File: src/rtl/mainfsm.sv
// Moore control FSM for the multicycle ARM core: fetch/decode/execute/memory/writeback sequencing.
// Optional illegal-opcode trap (UNKNOWN state, Illegal flag) enabled by MAINFSM_ILLEGAL_TRAP_EN.
module mainfsm (
  input  logic       clk,
  input  logic       reset,
  input  logic [1:0] Op,
  input  logic [5:0] Funct,
  output logic       IRWrite,
  output logic       AdrSrc,
  output logic [1:0] ALUSrcA,
  output logic [1:0] ALUSrcB,
  output logic [1:0] ResultSrc,
  output logic       NextPC,
  output logic       RegW,
  output logic       MemW,
  output logic       Branch,
  output logic       ALUOp,
  output logic [3:0] State,
  output logic       Illegal
);

  localparam int unsigned STATE_W = 4;
  localparam int unsigned CTRL_W  = 14;

  localparam logic [STATE_W-1:0] FETCH    = 4'd0;
  localparam logic [STATE_W-1:0] DECODE   = 4'd1;
  localparam logic [STATE_W-1:0] MEMADR   = 4'd2;
  localparam logic [STATE_W-1:0] MEMRD    = 4'd3;
  localparam logic [STATE_W-1:0] MEMWB    = 4'd4;
  localparam logic [STATE_W-1:0] MEMWR    = 4'd5;
  localparam logic [STATE_W-1:0] EXECUTER = 4'd6;
  localparam logic [STATE_W-1:0] EXECUTEI = 4'd7;
  localparam logic [STATE_W-1:0] ALUWB    = 4'd8;
  localparam logic [STATE_W-1:0] BRANCH   = 4'd9;
  localparam logic [STATE_W-1:0] UNKNOWN  = 4'd10;

  logic [STATE_W-1:0] state_q, state_d;
  logic [CTRL_W-1:0]  ctrl_q, ctrl_d;
  logic               unused_funct;

  assign unused_funct = ^Funct[4:1];

  // Moore output decode; control word packs
  // {IRWrite, AdrSrc, ALUSrcA, ALUSrcB, ResultSrc, NextPC, RegW, MemW, Branch, ALUOp, Illegal}.
  function automatic logic [CTRL_W-1:0] decode_ctrl(input logic [STATE_W-1:0] s);
    logic       irw, adr, npc, regw, memw, br, aluop, ill;
    logic [1:0] srca, srcb, res;
    irw = 1'b0; adr = 1'b0; npc = 1'b0; regw = 1'b0;
    memw = 1'b0; br = 1'b0; aluop = 1'b0; ill = 1'b0;
    srca = 2'b00; srcb = 2'b00; res = 2'b00;
    case (s)
      FETCH: begin
        irw = 1'b1; npc = 1'b1; srca = 2'b01; srcb = 2'b10; res = 2'b10;
      end
      DECODE: begin
        srca = 2'b01; srcb = 2'b10; res = 2'b10;
      end
      MEMADR:   srcb = 2'b01;
      MEMRD:    adr = 1'b1;
      MEMWB: begin
        res = 2'b01; regw = 1'b1;
      end
      MEMWR: begin
        adr = 1'b1; memw = 1'b1;
      end
      EXECUTER: aluop = 1'b1;
      EXECUTEI: begin
        srcb = 2'b01; aluop = 1'b1;
      end
      ALUWB:    regw = 1'b1;
      BRANCH: begin
        srca = 2'b10; srcb = 2'b01; res = 2'b10; br = 1'b1;
      end
`ifdef MAINFSM_ILLEGAL_TRAP_EN
      UNKNOWN:  ill = 1'b1;
`endif
      default: ;
    endcase
    return {irw, adr, srca, srcb, res, npc, regw, memw, br, aluop, ill};
  endfunction

  // Next state; unreachable codes fall back to FETCH.
  always_comb begin
    state_d = FETCH;
    case (state_q)
      FETCH: state_d = DECODE;
      DECODE: begin
        case (Op)
          2'b00:   state_d = Funct[5] ? EXECUTEI : EXECUTER;
          2'b01:   state_d = MEMADR;
          2'b10:   state_d = BRANCH;
`ifdef MAINFSM_ILLEGAL_TRAP_EN
          default: state_d = UNKNOWN;
`else
          default: state_d = FETCH;
`endif
        endcase
      end
      MEMADR:   state_d = Funct[0] ? MEMRD : MEMWR;
      MEMRD:    state_d = MEMWB;
      EXECUTER: state_d = ALUWB;
      EXECUTEI: state_d = ALUWB;
`ifdef MAINFSM_ILLEGAL_TRAP_EN
      UNKNOWN:  state_d = UNKNOWN;
`endif
      default:  state_d = FETCH;
    endcase
    ctrl_d = decode_ctrl(state_d);
  end

  // Control word is registered alongside the state so outputs always match decode(State).
  always_ff @(posedge clk or negedge reset) begin
    if (!reset) begin
      state_q <= FETCH;
      ctrl_q  <= decode_ctrl(FETCH);
    end else begin
      state_q <= state_d;
      ctrl_q  <= ctrl_d;
    end
  end

  assign {IRWrite, AdrSrc, ALUSrcA, ALUSrcB, ResultSrc,
          NextPC, RegW, MemW, Branch, ALUOp, Illegal} = ctrl_q;
  assign State = state_q;

endmodule
File: config.mk
export PLATFORM = asap7
export DESIGN_NAME = mainfsm
export DESIGN_NICKNAME = d
export VERILOG_FILES = /design/src/rtl/mainfsm.sv
export SDC_FILE = /design/constraint.sdc
export NUM_CORES = 1
export LEC_CHECK = 0
export BUFFER_PORTS_ARGS = -buffer_cell BUFx2_ASAP7_75t_R
export CORE_MARGIN = 1
export CORE_UTILIZATION = 30
export CORNER = BC
export CTS_BUF_LIST = BUFx8_ASAP7_75t_R
export DETAILED_ROUTE_END_ITERATION = 10
export GPL_TIMING_DRIVEN = 0
export SLEW_MARGIN = 20
export SYNTH_ARGS = -nofsm -noshare
export SYNTH_HDL_FRONTEND = slang
export SYNTH_SLANG_ARGS = --single-unit
File: constraint.sdc
# times in ps, capacitances in fF
create_clock -name clk -period 288 [get_ports clk]
set_input_delay 28.8 -clock clk [delete_from_list [all_inputs] [get_ports clk]]
set_output_delay 28.8 -clock clk [all_outputs]
set_load 2 [all_outputs]
File: asap7_excerpts/config.mk
# Some lines of asap7/config.mk
# The design's config.mk overrides what is set with ?=.
export DONT_USE_CELLS          = *x1p*_ASAP7* *xp*_ASAP7*
export DONT_USE_CELLS          += SDF* ICG*
export IO_PLACER_H             ?= M4
export IO_PLACER_V             ?= M5
export PLACE_DENSITY ?= 0.60
export MIN_ROUTING_LAYER       ?= M2
export MIN_CLK_ROUTING_LAYER   ?= M4
export MAX_ROUTING_LAYER       ?= M7
File: asap7_excerpts/tech.lef
# Some lines of asap7/lef/asap7_tech_1x_201209.lef
LAYER M2
  TYPE ROUTING ;
  DIRECTION HORIZONTAL ;
  WIDTH 0.018 ;
  PITCH 0.045 0.036 ;
END M2
LAYER M3
  TYPE ROUTING ;
  DIRECTION VERTICAL ;
  PITCH 0.036 ;
  WIDTH 0.018 ;
END M3
LAYER M4
  TYPE ROUTING ;
  DIRECTION HORIZONTAL ;
  PITCH 0.048 ;
  WIDTH 0.024 ;
END M4
LAYER M5
  TYPE ROUTING ;
  DIRECTION VERTICAL ;
  PITCH 0.048 ;
  WIDTH 0.024 ;
END M5
LAYER M6
  TYPE ROUTING ;
  DIRECTION HORIZONTAL ;
  PITCH 0.064 ;
  WIDTH 0.032 ;
END M6
LAYER M7
  TYPE ROUTING ;
  DIRECTION VERTICAL ;
  PITCH 0.064 ;
  WIDTH 0.032 ;
  TYPE ROUTING ;
  DIRECTION VERTICAL ;
END M7
# Some lines of asap7/lef/asap7sc7p5t_28_R_1x_220121a.lef
SITE asap7sc7p5t
  CLASS CORE ;
  SIZE 0.054 BY 0.270 ;
END asap7sc7p5t
File: asap7_excerpts/setRC.tcl
# Some lines of asap7/setRC.tcl
# Resistance in kohm and capacitance in fF, per um of wire. Final timing uses extracted values instead.
set_layer_rc -layer M2 -resistance 4.62311E-02 -capacitance 1.84542E-01
set_layer_rc -layer M3 -resistance 3.63251E-02 -capacitance 1.53955E-01
set_layer_rc -layer M4 -resistance 2.03083E-02 -capacitance 1.89434E-01
set_layer_rc -layer M5 -resistance 1.93005E-02 -capacitance 1.71593E-01
set_layer_rc -layer M6 -resistance 1.18619E-02 -capacitance 1.76146E-01
set_layer_rc -layer M7 -resistance 1.25311E-02 -capacitance 1.47030E-01
set_wire_rc -signal -resistance 3.23151E-02 -capacitance 1.73323E-01
set_wire_rc -clock -resistance 5.13971E-02 -capacitance 1.44549E-01
File: asap7_excerpts/cells.lib
/* An excerpt, not the whole library; the values are those that the flow read. It holds, for a
   selection of cell families, the type with the most instances after synthesis (run 1). Some cells
   of the worst setup path after synthesis (run 1) are included. Some of that path's arcs have their
   delay table, in full. Where several tables fit an arc's edges, the slowest sets its delay; tables
   that set no delay on this path are left out. The other tables are samples, cut to their first
   index points. All files have the units and conditions of the first. Everything else is left out.
   */
/* asap7/lib/NLDM/asap7sc7p5t_INVBUF_RVT_FF_nldm_220122.lib.gz */
library (asap7sc7p5t_INVBUF_RVT_FF_nldm_211120) {
  delay_model : table_lookup;
  capacitive_load_unit (1,ff);
  leakage_power_unit : "1pW";
  time_unit : "1ps";
  voltage_unit : "1V";
  input_threshold_pct_fall : 50;
  input_threshold_pct_rise : 50;
  nom_temperature : 0;
  nom_voltage : 0.77;
  output_threshold_pct_fall : 50;
  output_threshold_pct_rise : 50;
  slew_lower_threshold_pct_fall : 10;
  slew_lower_threshold_pct_rise : 10;
  slew_upper_threshold_pct_fall : 90;
  slew_upper_threshold_pct_rise : 90;
  operating_conditions (PVT_0P77V_0C) {
    process : 1;
    temperature : 0;
    voltage : 0.77;
  }
  lu_table_template (delay_template_7x7_x1) {
    variable_1 : input_net_transition;
    variable_2 : total_output_net_capacitance;
  }
  power_lut_template (power_template_7x7_x1) {
    variable_1 : input_transition_time;
    variable_2 : total_output_net_capacitance;
  }
  cell (BUFx2_ASAP7_75t_R) {
    area : 0.0729;
    leakage_power () {
      value : 86.9786;
    }
    pin (Y) {
      direction : output;
      function : "A";
      max_capacitance : 92.16;
    }
    pin (A) {
      direction : input;
      capacitance : 0.577042;
      rise_capacitance : 0.577042;
      fall_capacitance : 0.576706;
    }
  }
  cell (BUFx6f_ASAP7_75t_R) {
    area : 0.1458;
    pin (Y) {
      direction : output;
      function : "A";
      max_capacitance : 184.32;
      timing () {
        related_pin : "A";
        timing_sense : positive_unate;
        timing_type : combinational;
        cell_fall (delay_template_7x7_x1) {
          index_1 ("5, 10, 20, 40, 80, 160, 320");
          index_2 ("2.88, 5.76, 11.52, 23.04, 46.08, 92.16, 184.32");
          values ( \
            "11.6621, 13.293, 16.0337, 20.8956, 30.1405, 48.369, 84.7359", \
            "13.3651, 14.9841, 17.745, 22.5971, 31.841, 50.0699, 86.4332", \
            "16.4406, 18.0847, 20.795, 25.6444, 34.9128, 53.1437, 89.5148", \
            "20.8547, 22.59, 25.426, 30.38, 39.6808, 57.9089, 94.2168", \
            "27.0463, 28.9333, 31.9833, 37.1106, 46.4456, 64.7215, 101.006", \
            "35.7222, 37.8226, 41.1084, 46.4533, 55.8543, 74.0139, 110.301", \
            "48.2373, 50.5824, 54.2681, 60.1279, 69.7688, 87.9994, 124.265" \
          );
        }
      }
    }
    pin (A) {
      direction : input;
      capacitance : 1.33316;
      rise_capacitance : 1.33316;
      fall_capacitance : 1.32962;
    }
  }
  cell (INVx1_ASAP7_75t_R) {
    area : 0.04374;
    leakage_power () {
      value : 32.6162;
    }
    pin (Y) {
      direction : output;
      function : "!A";
      max_capacitance : 46.08;
      internal_power () {
        related_pin : "A";
        rise_power (power_template_7x7_x1) {
          index_1 ("5, 10");
          index_2 ("0.72, 1.44");
          values ( \
            "0.156114, 0.160783", \
            "0.150311, 0.153121" \
          );
        }
      }
    }
    pin (A) {
      direction : input;
      capacitance : 0.683716;
      rise_capacitance : 0.683678;
      fall_capacitance : 0.683716;
    }
  }
}
/* asap7/lib/NLDM/asap7sc7p5t_OA_RVT_FF_nldm_211120.lib.gz */
library (asap7sc7p5t_OA_RVT_FF_nldm_211120) {
  lu_table_template (delay_template_7x7_x1) {
    variable_1 : input_net_transition;
    variable_2 : total_output_net_capacitance;
  }
  cell (OA211x2_ASAP7_75t_R) {
    area : 0.11664;
    pin (Y) {
      direction : output;
      function : "(A1 * B * C) + (A2 * B * C)";
      max_capacitance : 92.16;
      timing () {
        related_pin : "B";
        timing_sense : positive_unate;
        timing_type : combinational;
        when : "(A1 * A2 * C)";
        cell_fall (delay_template_7x7_x1) {
          index_1 ("5, 10, 20, 40, 80, 160, 320");
          index_2 ("1.44, 2.88, 5.76, 11.52, 23.04, 46.08, 92.16");
          values ( \
            "25.5709, 28.4498, 33.0229, 40.6906, 54.6497, 81.6411, 135.344", \
            "27.1545, 30.0301, 34.6137, 42.2793, 56.2518, 83.2508, 136.919", \
            "30.2822, 33.1619, 37.7473, 45.4664, 59.4371, 86.4662, 140.152", \
            "37.2423, 40.0897, 44.6696, 52.339, 66.1468, 93.1346, 146.809", \
            "48.6831, 51.7503, 56.5542, 64.3494, 78.3568, 105.297, 158.872", \
            "65.2794, 68.6959, 73.9071, 82.1731, 96.3258, 123.216, 176.919", \
            "90.0987, 93.9446, 99.7867, 108.586, 123.282, 150.49, 204.032" \
          );
        }
      }
    }
    pin (A1) {
      direction : input;
      capacitance : 0.541166;
      rise_capacitance : 0.536639;
      fall_capacitance : 0.541166;
    }
    pin (A2) {
      direction : input;
      capacitance : 0.570419;
      rise_capacitance : 0.570067;
      fall_capacitance : 0.570419;
    }
    pin (B) {
      direction : input;
      capacitance : 0.437017;
      rise_capacitance : 0.437017;
      fall_capacitance : 0.430291;
    }
    pin (C) {
      direction : input;
      capacitance : 0.447261;
      rise_capacitance : 0.447261;
      fall_capacitance : 0.439142;
    }
  }
  cell (OAI21x1_ASAP7_75t_R) {
    area : 0.11664;
    leakage_power () {
      value : 91.5746;
    }
    pin (Y) {
      direction : output;
      function : "(!A1 * !A2) + (!B)";
      max_capacitance : 46.08;
    }
    pin (A1) {
      direction : input;
      capacitance : 1.23921;
      rise_capacitance : 1.23921;
      fall_capacitance : 1.22492;
    }
    pin (A2) {
      direction : input;
      capacitance : 1.07892;
      rise_capacitance : 1.07761;
      fall_capacitance : 1.07892;
    }
    pin (B) {
      direction : input;
      capacitance : 1.37889;
      rise_capacitance : 1.37827;
      fall_capacitance : 1.37889;
    }
  }
}
/* asap7/lib/NLDM/asap7sc7p5t_SIMPLE_RVT_FF_nldm_211120.lib.gz */
library (asap7sc7p5t_SIMPLE_RVT_FF_nldm_250407) {
  cell (AND2x2_ASAP7_75t_R) {
    area : 0.08748;
    cell_leakage_power : 91.3895;
    leakage_power () {
      value : 91.3895;
    }
    pin (Y) {
      direction : output;
      function : "(A * B)";
      max_capacitance : 92.16;
    }
    pin (A) {
      direction : input;
      capacitance : 0.565527;
      rise_capacitance : 0.565527;
      fall_capacitance : 0.554236;
    }
    pin (B) {
      direction : input;
      capacitance : 0.577011;
      rise_capacitance : 0.576139;
      fall_capacitance : 0.577011;
    }
  }
}
/* asap7/lib/NLDM/asap7sc7p5t_SEQ_RVT_FF_nldm_220123.lib */
library (asap7sc7p5t_SEQ_RVT_FF_nldm_220123) {
  power_lut_template (passive_power_template_7x1) {
    variable_1 : input_transition_time;
  }
  cell (DFFASRHQNx1_ASAP7_75t_R) {
    area : 0.37908;
    leakage_power () {
      value : 190.671;
    }
    pin (QN) {
      direction : output;
      function : "IQN";
      max_capacitance : 46.08;
    }
    pin (CLK) {
      direction : input;
      capacitance : 0.503152;
      rise_capacitance : 0.503152;
      fall_capacitance : 0.502958;
      internal_power () {
        when : "(!D * !RESETN * !SETN * !QN)";
        rise_power (passive_power_template_7x1) {
          index_1 ("5, 10, 20");
          values ( \
            "0.3345, 0.32966, 0.324972" \
          );
        }
      }
    }
    pin (D) {
      direction : input;
      capacitance : 0.623429;
      rise_capacitance : 0.623429;
      fall_capacitance : 0.620511;
    }
    pin (RESETN) {
      direction : input;
      capacitance : 0.802909;
      rise_capacitance : 0.802909;
      fall_capacitance : 0.800303;
    }
    pin (SETN) {
      direction : input;
      capacitance : 1.16446;
      rise_capacitance : 1.16211;
      fall_capacitance : 1.16446;
    }
    ff (IQN,IQNN) {
      clear : "!SETN";
      clocked_on : "CLK";
      next_state : "!D";
      preset : "!RESETN";
    }
  }
}
-- After elaboration in Yosys (flattened, before gate mapping)
Cells that the tools add are included.
- bits in registers: 17
- word-level logic and storage cells: 41
- input port bits: 10
- output and inout bits: 18
- eq/ne operators: 16
- reduce and logical (&&, ||, !) cells: 10
- multiplexer cells: 13
- operators with widths (kind ; count):
    4-bit by 3-bit equality test with 1-bit output (second input constant) ; 6
    4-bit one-hot mux with 5 select lines ; 1
    4-bit by 2-bit equality test with 1-bit output (second input constant) ; 4
    2-bit one-hot mux with 2 select lines ; 3
    4-bit one-hot mux with 3 select lines ; 1
    2-bit OR reduction ; 5
    4-bit by 1-bit equality test with 1-bit output (second input constant) ; 2
    4-bit equality test (second input constant) ; 2
    4-bit logical NOT ; 2
    1-bit 2-to-1 mux ; 7
    3-bit OR reduction ; 2
    3-bit 2-to-1 mux ; 1
    2-bit by 1-bit equality test with 1-bit output (second input constant) ; 1
    2-bit equality test (second input constant) ; 1
    2-bit logical NOT ; 1

-- Depth between registers and ports, before layout
Gate-level depths: netlist (run 1).
- depth in word-level cells: 6
- depth in mapped cells: 5

-- Least setup slack after synthesis (run 1)
Ideal clock, no wire load.
- path kind: flip-flop to flip-flop
- from: reg state_q[1] (netlist: State[1])
- to: reg ctrl_q[8]
- slack: 145.6 ps
- stages on the path, launching flop included: 5
- path buffers: 1
- data arrival time: 127.4 ps
- setup time: 15.0 ps
- data required time: 273.0 ps
- cell sequence: DFFASRHQNx1 BUFx6f OA211x2 OR5x1 OAI21x1
- cells in the longest elaborated chain, start to end: 6
- elaborated cells on any way between the ends: 16
- RTL lines (what ; RTL line ; RTL):
    start: declaration ; 37 ; logic [STATE_W-1:0] state_q, state_d;
    start signal: assignment ; 117 ; state_q <= state_d;
    4-bit by 3-bit equality test with 1-bit output ; 85 ; case (state_q)
    2-bit OR reduction (no line) ; n/a ;
    4-bit one-hot mux with 5 select lines (*) ; 85 ;
    4-bit equality test (tied with other cells) ; 51 ; case (s)
    3-bit OR reduction (no line) or 2-bit OR reduction (tied branches) ; n/a ;
    2-bit one-hot mux with 2 select lines (*) ; 51 ;
    named net ctrl_d[8] ; 38 ; logic [CTRL_W-1:0] ctrl_q, ctrl_d;
    end signal: assignment ; 115 ; ctrl_q <= decode_ctrl(FETCH);
    end signal: assignment ; 118 ; ctrl_q <= ctrl_d;
    end: declaration ; 38 ;
The timed path passes the listed nets; every way through them passes the cells marked *.

-- Worst setup path in the final report (run 1)
- from: reg state_q[0] (netlist: State[0])
- to: out State[0]
- RTL lines (what ; RTL line ; RTL):
    end: declaration ; 18 ; output logic [3:0] State,
No word-level cell between the ends.

-- Use of the excerpt's cells after synthesis (run 1)
- instances and area (cell ; count ; total area (sq um)):
    INVx1 ; 16 ; 0.700
    DFFASRHQNx1 ; 14 ; 5.307
    AND2x2 ; 5 ; 0.437
    BUFx2 ; 4 ; 0.292
    OAI21x1 ; 3 ; 0.350
    OA211x2 ; 2 ; 0.233
    BUFx6f ; 1 ; 0.146
    types not in the excerpt (18) ; 26 ; 2.420
    total ; 71 ; 9.885

-- Worst setup path after synthesis (run 1), arc by arc
Ideal clock, no wire load.
- path kind: flip-flop to flip-flop
- launch clock arrival: 0.0 ps
- arcs (cell ; timing arc ; edge in and out ; input transition (ps) ; load capacitance (fF) ; arc delay (ps) ; arrival at the output (ps)):
    DFFASRHQNx1 ; CLK to QN ; rise to fall ; 0.0 ; 1.33 ; 38.3 ; 38.3
    BUFx6f ; A to Y ; fall to fall ; 18.3 ; 7.26 ; 18.3 ; 56.6
    OA211x2 ; B to Y ; fall to fall ; 9.8 ; 1.64 ; 27.5 ; 84.1
    OR5x1 ; E to Y ; fall to fall ; 11.8 ; 1.08 ; 34.2 ; 118.3
    OAI21x1 ; A2 to Y ; fall to rise ; 13.3 ; 0.62 ; 9.1 ; 127.4
- data arrival time: 127.4 ps
- data required time: 273.0 ps
- slack: 145.6 ps

==> impl_metrics.toml, run 1 <==
[sta]
min_period_over_period_pct = 51.6
finClkSkew_ps = 0.728
rsz0062_at_grt = "false"
setup-violations-final = 0
period_needed_ps = 149
finalHoldViolCount = 0
tightest_slew_ps = 48.6
finalSetupTns_ps = 0
clock.fmax_mhz = 6730
slew_headroom_pct = 84.8
final_max_slew_viol_count = 0

[synth]
synth_compound_area_share_pct = 10.0
mappedNetlistArea_um2 = 9.89
synth_area_per_cell_um2 = 0.139
synth_top_cell_by_area = "DFFASRHQNx1"
yosys_warnings = 1
synth_comb_area_leader = "simple AND/OR/NAND/NOR gates"
synth_cell_type_count = 25
synthArstFlopShare_pct = 100
synth_top_cell_area_share_pct = 53.7
synthMostInstantiatedCell = "INVx1"
synth-simple-area-share_pct = 20.5
synth_fa_ha_area_share_pct = 0
synthTopCellsByArea = "DFFASRHQNx1 54%, INVx1 7.1%, AND2x2 4.4%"
synth_flop_cell = "DFFASRHQNx1"
ys_seq_area_share_pct = 53.7
synth_seq_cells = 14
synthCells = 71
synth_xor_area_share_pct = 0
synth_commonest_cells = "16 x INVx1, 14 x DFFASRHQNx1, 5 x AND2x2"

[detailed_routing]
ant_nets = 0
drtIter0Drc = 19
routed-wl-m4_um = 26
routed_wl_um = 161
drcViolationCount = 0
vias = 682
post_drt_wl_per_cell_um = 1.09
wl_m3_um = 74
routed_via_density = 4.61
wl_m2_um = 49
first_pass_iters = 2
top_layer = "M5"

[power]
p_leak_nw = 6.26
vdd_ir_drop_max_mv = 10.2
cellPowerDensity_nw_per_um2 = 28900

[worst_setup_path]
path_buf_inv = 3
critPathArrivalTime_ps = 120
reg2reg_slack_ps = 140
endpoint = "State[0]"
end_kind = "primary output"
reg2reg_from = "State[3]$_DFF_PN0_"
path_delay_family = "buffers and inverters"
crit_required_ps = 259
reg2reg_depth = 3
crit_type = "flip-flop to primary output"
crit_cells = 3
crit_path_start_kind = "flip-flop"
startpoint = "State[0]$_DFF_PN0_"
critPathMaxStageDelay_ps = 39
cpMaxStageDelayCell = "DFFASRHQNx1"
r2r_end = "State[3]$_DFF_PN0_"
path_max_fanout = 9
crit_chain = "BUFx3 -> INVx2 -> BUFx2"

[clock_network]
clock_latency_ps = 32
numCtsBuffers = 3
clockRootBuffer = "BUFx8"
cts_tree = "done"
clkTransAtPathRegs_ps = 9
cts-resized-gates = 0
clockBufferDepth = 2
cts.sinks = 14
postCtsSetupBuffers = 0
htreeDepth = 1
cts_hold_buf = 0

[grt]
track_usage_pct = 3.69
gr-total-overflow = 0
grt_pass1_wl_um = 275
grt_pass1_vias = 683
grt_max_degree = 15

[layout]
post-route-util_pct = 44.7
syn_to_final_growth_pct = 38.4
final_layout_size_suffix_gt1_share_pct = 41.7
diodes = 0
layout.nets = 120

[floorplanning]
core_area_um2 = 30.6
die_h_um = 7.74
pin_count = 28
die_area_um2 = 59.9
rows = 20
chipWidth_um = 7.74
start_util_pct = 32.3

[outcome]
status = "finished clean"

[place]
dp.final_hpwl_um = 137
io_buffers = 21
gp_congestion = 0.472

[worst_hold_path]
min_path_type = "input pin to async pin"

[flow_run]
drv_cap = 0
## worst min-delay path by stage
stage,startpoint,to,cells past startpoint,slack [ps]
after floorplan,reset,ctrl_q[10]$_DFF_PN1_,0,3
after global placement,reset,State[1]$_DFF_PN0_,1,34
after detailed placement,reset,State[1]$_DFF_PN0_,1,34
after CTS,reset,State[1]$_DFF_PN0_,1,1
after global routing,reset,ctrl_q[3]$_DFF_PN0_,1,1
final,reset,State[1]$_DFF_PN0_,1,0.5
## layout by cell type (no fill, tap or decap), drive strengths merged
master | synthesis | layout
INV | 18 | 18
AO32 | 1 | 1
OA21 | 1 | 1
NAND2 | 4 | 4
AND2 | 5 | 5
OR5 | 1 | 1
OR4 | 1 | 1
BUF | 7 | 31
AO21 | 2 | 2
OA211 | 2 | 2
OR3 | 2 | 2
DFFASRHQN | 14 | 14
AND4 | 1 | 1
TIEHI | 1 | 14
NOR2 | 4 | 4
TIELO | 1 | 1
AND3 | 3 | 3
OAI21 | 3 | 3
## power by group
part,internal (mW),switching (mW)
clock network,0.0471,0.0231
logic,0.0956,0.112
registers,0.103,0.0138
## through the flow
step                power (mW)  worst slack [ps]  instance area (um2)  instances  hold WS, ps
floorplan                0.275               146                 10.5         84         3.01
detailed placement       0.328               142                 13.2        145         34.1
global placement         0.326               142                 13.2        145         33.7
finish                   0.395               139                 13.7        148        0.505
global route             0.410               136                 13.7        148         1.39
CTS                      0.398               139                 13.7        148         1.40
## kinds of logic after synthesis
kind of cell,Yosys count
DFF,14
and+or+nand+nor,21
buffers and inverters,25
AOI/OAI and AO/OA,9
other,2
## state kept, by name, indices dropped and copies added (netlist names)
signal,flops
ctrl_q,10
State,4
## routing by layer
metal	track usage, %	vias up
M3	7.14	47
M4	2.73	15
M5	2.15	0
M2	6.29	350
M1	-	270
M6	0	0
M7	0	-
## final cells by class
type | instances | area, um2
fill | 178 | 16.9
timing repair buffer | 21 | 1.53
buffer | 7 | 0.612
inverter | 18 | 0.860
sequential | 14 | 5.31
clock buffer | 3 | 0.525
tie | 15 | 0.656
multi-input combinational | 30 | 3.02
tap | 40 | 1.17
Power figures use the tool's default switching activity.
==> inputs of run 2 (changes only) <==
ABC_AREA = 1   (was unset)
clock period = 150 ps   (was 288 ps; I/O delays follow)
==> run 2 against run 1 <==
The run now ends with negative setup slack unresolved. Count of clock-buffer cells in the layout up 1. Clock power grew 140%. Critical path depth grew 1. Register-to-register slack worse by 140 ps. Highest routed layer unchanged. Global-route usage down 0.22 points. Critical path type unchanged. Sequential power grew 86%. Critical endpoint is now State[3].
==> impl_metrics.toml, run 2 <==
[synth]
synth_top_cell_area_share_pct = 48.3
synth_commonest_cells = "19 x INVx1, 14 x DFFASRHQNx1, 9 x NOR2x1"
ys_seq_area_share_pct = 48.3
synth_flop_cell = "DFFASRHQNx1"
synth_seq_cells = 14
synthTopCellsByArea = "DFFASRHQNx1 48%, INVx1 7.6%, NOR2x1 7.2%"
synth_cell_type_count = 21
mappedNetlistArea_um2 = 11.0
synthMostInstantiatedCell = "INVx1"
synthCells = 78
yosys_warnings = 1
synth_top_cell_by_area = "DFFASRHQNx1"
synth_area_per_cell_um2 = 0.141
synthArstFlopShare_pct = 100

[detailed_routing]
wl_m3_um = 78
routed_via_density = 4.11
routed-wl-m4_um = 12
ant_nets = 0
drcViolationCount = 0
routed_wl_um = 163
wl_m2_um = 57
drtIter0Drc = 14
first_pass_iters = 2
vias = 715
post_drt_wl_per_cell_um = 0.937

[grt]
grt_pass1_wl_um = 282
gr-total-overflow = 0
grt_pass1_vias = 673
grt_max_degree = 12
track_usage_pct = 3.47

[place]
gp_congestion = 0.471
dp.final_hpwl_um = 137
io_buffers = 22
place_ws_ps = -10.1

[sta]
worst_hold_slack_ps = 2.21
tightest_slew_ps = 36.0
final_max_slew_viol_count = 0
fin_ws_ps = -1.17
finClkSkew_ps = 1.00
clock.fmax_mhz = 6620
period_needed_ps = 151
rsz0062_at_grt = "true"
setup-violations-final = 1
finalHoldViolCount = 0
min_period_over_period_pct = 101
slew_headroom_pct = 88.7

[floorplanning]
core_area_um2 = 35.6
pin_count = 28
start_util_pct = 30.8
chipWidth_um = 8.05
rows = 22
die_h_um = 8.05
die_area_um2 = 64.8

[worst_setup_path]
end_kind = "primary output"
cpMaxStageDelayCell = "DFFASRHQNx1"
reg2reg_from = "State[3]$_DFF_PN0_"
critPathMaxStageDelay_ps = 51
endpoint = "State[3]"
crit_type = "flip-flop to primary output"
crit_chain = "BUFx6f -> BUFx3 -> INVx1 -> BUFx3"
crit_top_cell = "BUFx3"
crit_path_start_kind = "flip-flop"
path_delay_family = "buffers and inverters"
reg2reg_slack_ps = 0.2
crit_required_ps = 135
critPathArrivalTime_ps = 136
crit_cells = 4
path_buf_inv = 4
startpoint = "State[3]$_DFF_PN0_"
reg2reg_depth = 6
path_max_fanout = 3
r2r_end = "ctrl_q[7]$_DFF_PN1_"

[layout]
fillCellCount = 172
largest_register = "ctrl_q"
final_common_cell = "BUFx2"
final_cell_mix = "29 x BUFx2, 19 x INVx1, 14 x DFFASRHQNx1, 14 x TIEHIx1, 9 x NOR2x1"
largest_reg_flops = 10
syn_to_final_growth_pct = 49.4
final_layout_size_suffix_gt1_share_pct = 46.9
layout.nets = 141
diodes = 0

[clock_network]
clock_latency_ps = 33
cts.sinks = 14
numCtsBuffers = 3
htreeDepth = 1
cts_tree = "done"
clkTransAtPathRegs_ps = 10
clockRootBuffer = "BUFx8"
clockBufferDepth = 2

[power]
cellPowerDensity_nw_per_um2 = 54900
vdd_ir_drop_max_mv = 11.8
p_leak_nw = 8.55

[outcome]
status = "finished, violations left"
failed_checks = "negative setup slack"

[worst_hold_path]
min_path_type = "input pin to flip-flop"

[flow_run]
drv_cap = 0
## run 2: changes by cell type in the layout (fill, tap and decap cells not counted), sizes merged, moves of 2 or more
cell | previous run | this run
INV | 18 | 24
AO21 | 2 | 0
BUF | 31 | 43
NOR2 | 4 | 13
OR3 | 2 | 0
NAND2 | 4 | 8
AND2 | 5 | 2
## run 2: cell families after synthesis
group	synth area share, %
buffers and inverters	14.1
DFF	48.3
and+or+nand+nor	30.4
AOI/OAI and AO/OA	6.37
other	0.797
## run 2: repair_timing
action / CTS / global route
hold buffers: 4 / 0
setup endpoints to repair: 4 / 5
resized for setup: 0 / 1
setup buffers: 6 / 3
gates cloned: 0 / 0
pin swaps: 0 / 4
hold endpoints to repair: 15 / 0
## run 2: worst min-delay path: stages
cell	delay [ps]
BUFx2	12
OR4x1	13
OAI21x1	6
## run 2: how the worst min path moves through the flow
stage	startpoint	to	slack, ps	cells past startpoint
5_1_grt	Op[0]	ctrl_q[8]$_DFF_PN0_	3	3
3_3_place_gp	reset	ctrl_q[4]$_DFF_PN0_	20	1
4_1_cts	Op[0]	ctrl_q[8]$_DFF_PN0_	3	3
3_5_place_dp	reset	ctrl_q[1]$_DFF_PN0_	20	1
6_report	Op[0]	ctrl_q[8]$_DFF_PN0_	2	3
2_1_floorplan	reset	ctrl_q[10]$_DFF_PN1_	-11	0
## run 2: cell type report
class	instances	area (um2)	area share (%)
clock buffers	4	0.700	4.27
plain buffers	4	0.292	1.78
flip-flops and latches	14	5.31	32.4
repair buffers	35	2.87	17.5
inverters	24	1.25	7.64
tie cells	15	0.656	4.00
well taps	44	1.28	7.82
multi-input cells	34	4.04	24.6
## run 2: power by group
part	total, mW	switching (mW)	internal (mW)
logic	0.515	0.293	0.223
clock network	0.168	0.0480	0.120
registers	0.218	0.0278	0.190
## run 2: stage by stage
step           area (um2)  util (%)  setup TNS, ps  power (mW)  cells
6_report             16.4      46.1          -1.17       0.901    174
3_3_place_gp         14.4      40.5          -30.5       0.665    157
5_1_grt              16.4      46.1          -20.9       0.935    174
2_1_floorplan        11.5         -          -9.90       0.573     91
3_5_place_dp         14.4      40.5          -35.2       0.668    157
4_1_cts              16.1      45.1          -16.1       0.888    171
## run 2: routing by layer
metal  share of wire (%)  track usage (%)  vias up
M6                     0                0        0
M2                    35             6.70      361
M7                     0                0        -
M1                     -                -      303
M5                   8.6             2.71        0
M4                   7.4             1.07       16
M3                    48             6.70       35
==> inputs of run 3 (changes only) <==
TNS_END_PERCENT = 5   (was unset)
==> run 3 against run 2 <==
The run now ends clean. Clock skew shrank 0.052 ps. Clock power about the same. Sequential share of layout area grew 0.56 points. Largest cell class unchanged. Critical path depth up 2. Total power down 1.5%. Non-clock buffer count is 3 lower. Final area is 1.7% lower.
==> impl_metrics.toml, run 3 (same netlist as run 2, synthesis figures left out) <==
[sta]
tightest_slew_ps = 35.4
finalHoldViolCount = 0
period_needed_ps = 149
slew_headroom_pct = 88.9
final_max_slew_viol_count = 0
finalSetupTns_ps = 0
rsz0062_at_grt = "true"
finClkSkew_ps = 0.948
setup-violations-final = 0
clock.fmax_mhz = 6700
min_period_over_period_pct = 99.5
fin_ws_ps = 0.744

[floorplanning]
chipWidth_um = 8.05
rows = 22
die_h_um = 8.05
die_area_um2 = 64.8
start_util_pct = 30.8
pin_count = 28
core_area_um2 = 35.6

[grt]
grt_pass1_vias = 688
grt_max_degree = 12
track_usage_pct = 3.66
gr-total-overflow = 0
grt_pass1_wl_um = 283

[worst_setup_path]
crit_type = "flip-flop to flip-flop"
path_buf_inv = 2
crit_chain = "BUFx6f -> NAND3x2 -> NOR2x1 -> NOR2x2 -> INVx3 -> OAI21x1"
path_max_fanout = 4
reg2reg_from = "State[2]$_DFF_PN0_"
critPathMaxStageDelay_ps = 50
critPathArrivalTime_ps = 168
crit_path_start_kind = "flip-flop"
startpoint = "State[2]$_DFF_PN0_"
crit_required_ps = 169
end_kind = "flip-flop"
path_delay_family = "flip-flops"
cpMaxStageDelayCell = "DFFASRHQNx1"

[layout]
multi_input_area_um2 = 4.04
fillCellCount = 184
final_cell_mix = "30 x BUFx2, 19 x INVx1, 14 x DFFASRHQNx1, 14 x TIEHIx1, 9 x NOR2x1"
stdcell_count = 171
final_layout_size_suffix_gt1_share_pct = 45.7
layout.nets = 138
largest_register = "ctrl_q"
final-seq-area_um2 = 5.31
diodes = 0
syn_to_final_growth_pct = 46.9
largest_reg_flops = 10
final_common_cell = "BUFx2"

[clock_network]
cts.sinks = 14
htreeDepth = 1
clock_latency_ps = 33
clockBufferDepth = 2
clockRootBuffer = "BUFx8"
cts_tree = "done"
numCtsBuffers = 3
clkTransAtPathRegs_ps = 10

[worst_hold_path]
min_path_type = "input pin to flip-flop"
hold_start = "Op[0]"

[outcome]
status = "finished clean"

[place]
gp_congestion = 0.469
dp.final_hpwl_um = 143
placedCellCount = 157
io_buffers = 22
place_ws_ps = -10.2

[power]
power.total_mw = 0.887
vdd_ir_drop_max_mv = 11.8
cellPowerDensity_nw_per_um2 = 55000
p_leak_nw = 8.15

[detailed_routing]
drcViolationCount = 0
first_pass_iters = 2
ant_nets = 0
wl_m2_um = 58
routed_via_density = 4.15
post_drt_wl_per_cell_um = 1.03
routed_wl_um = 176
wl_m3_um = 94
vias = 709
routed-wl-m4_um = 11
drtIter0Drc = 15

[flow_run]
drv_cap = 0
## run 3: cell count changes in the layout (fill, tap and decap cells not counted), sizes merged
| cell | delta |
|---|---|
| BUF | -3 |
## run 3: path summary, 6_finish.rpt
path                       slack [ps]  cells after the start                   to
max in group asynchronous         113                      4   State[1]$_DFF_PN0_
setup / recovery                  0.7                      6  ctrl_q[7]$_DFF_PN1_
hold reg to reg                    53                      2  ctrl_q[6]$_DFF_PN0_
min in group asynchronous           2                      3  ctrl_q[5]$_DFF_PN1_
setup reg to reg                  0.7                      6  ctrl_q[7]$_DFF_PN1_
hold / removal                      1                      3  ctrl_q[8]$_DFF_PN0_
## run 3: where the power goes
group / total, mW / switching (mW) / internal [mW]
logic: 0.508 / 0.301 / 0.208
registers: 0.211 / 0.0211 / 0.190
clock network: 0.168 / 0.0478 / 0.120
total: 0.887 / 0.370 / 0.518
## run 3: through the flow
stage	hold WS (ps)	util, %	instance area, um2
6_report	1.18	45.3	16.1
5_1_grt	1.56	45.3	16.1
4_1_cts	2.00	45.0	16.0
3_5_place_dp	20.1	40.5	14.4
3_3_place_gp	19.5	40.5	14.4
2_1_floorplan	-10.8	-	11.5
## run 3: routing by layer
metal	vias to the layer above	part of all wire, %	track usage, %
M2	365	33	6.54
M5	0	7.4	2.91
M4	16	6.3	1.07
M3	31	53	7.53
M6	0	0	0
M1	297	-	-
M7	-	0	0
## run 3: final cells by class
type	count	area share, %
multi-input combinational	34	25.0
clock buffer	4	4.34
tie	15	4.07
sequential	14	32.9
tap	44	7.96
inverter	24	7.78
buffer	4	1.81
timing repair buffer	32	16.1
## run 3: repair_timing
item                                    in CTS  in global routing
resized for setup                            0                  0
hold buffers                                 4                  0
setup buffers                                5                  1
endpoints found under the setup margin       4                  4
hold endpoints to repair                    15                  0
## run 3: tightest hold or removal path, stage by stage
cell     delay [ps]
BUFx2            12
OR4x1            13
OAI21x1           5
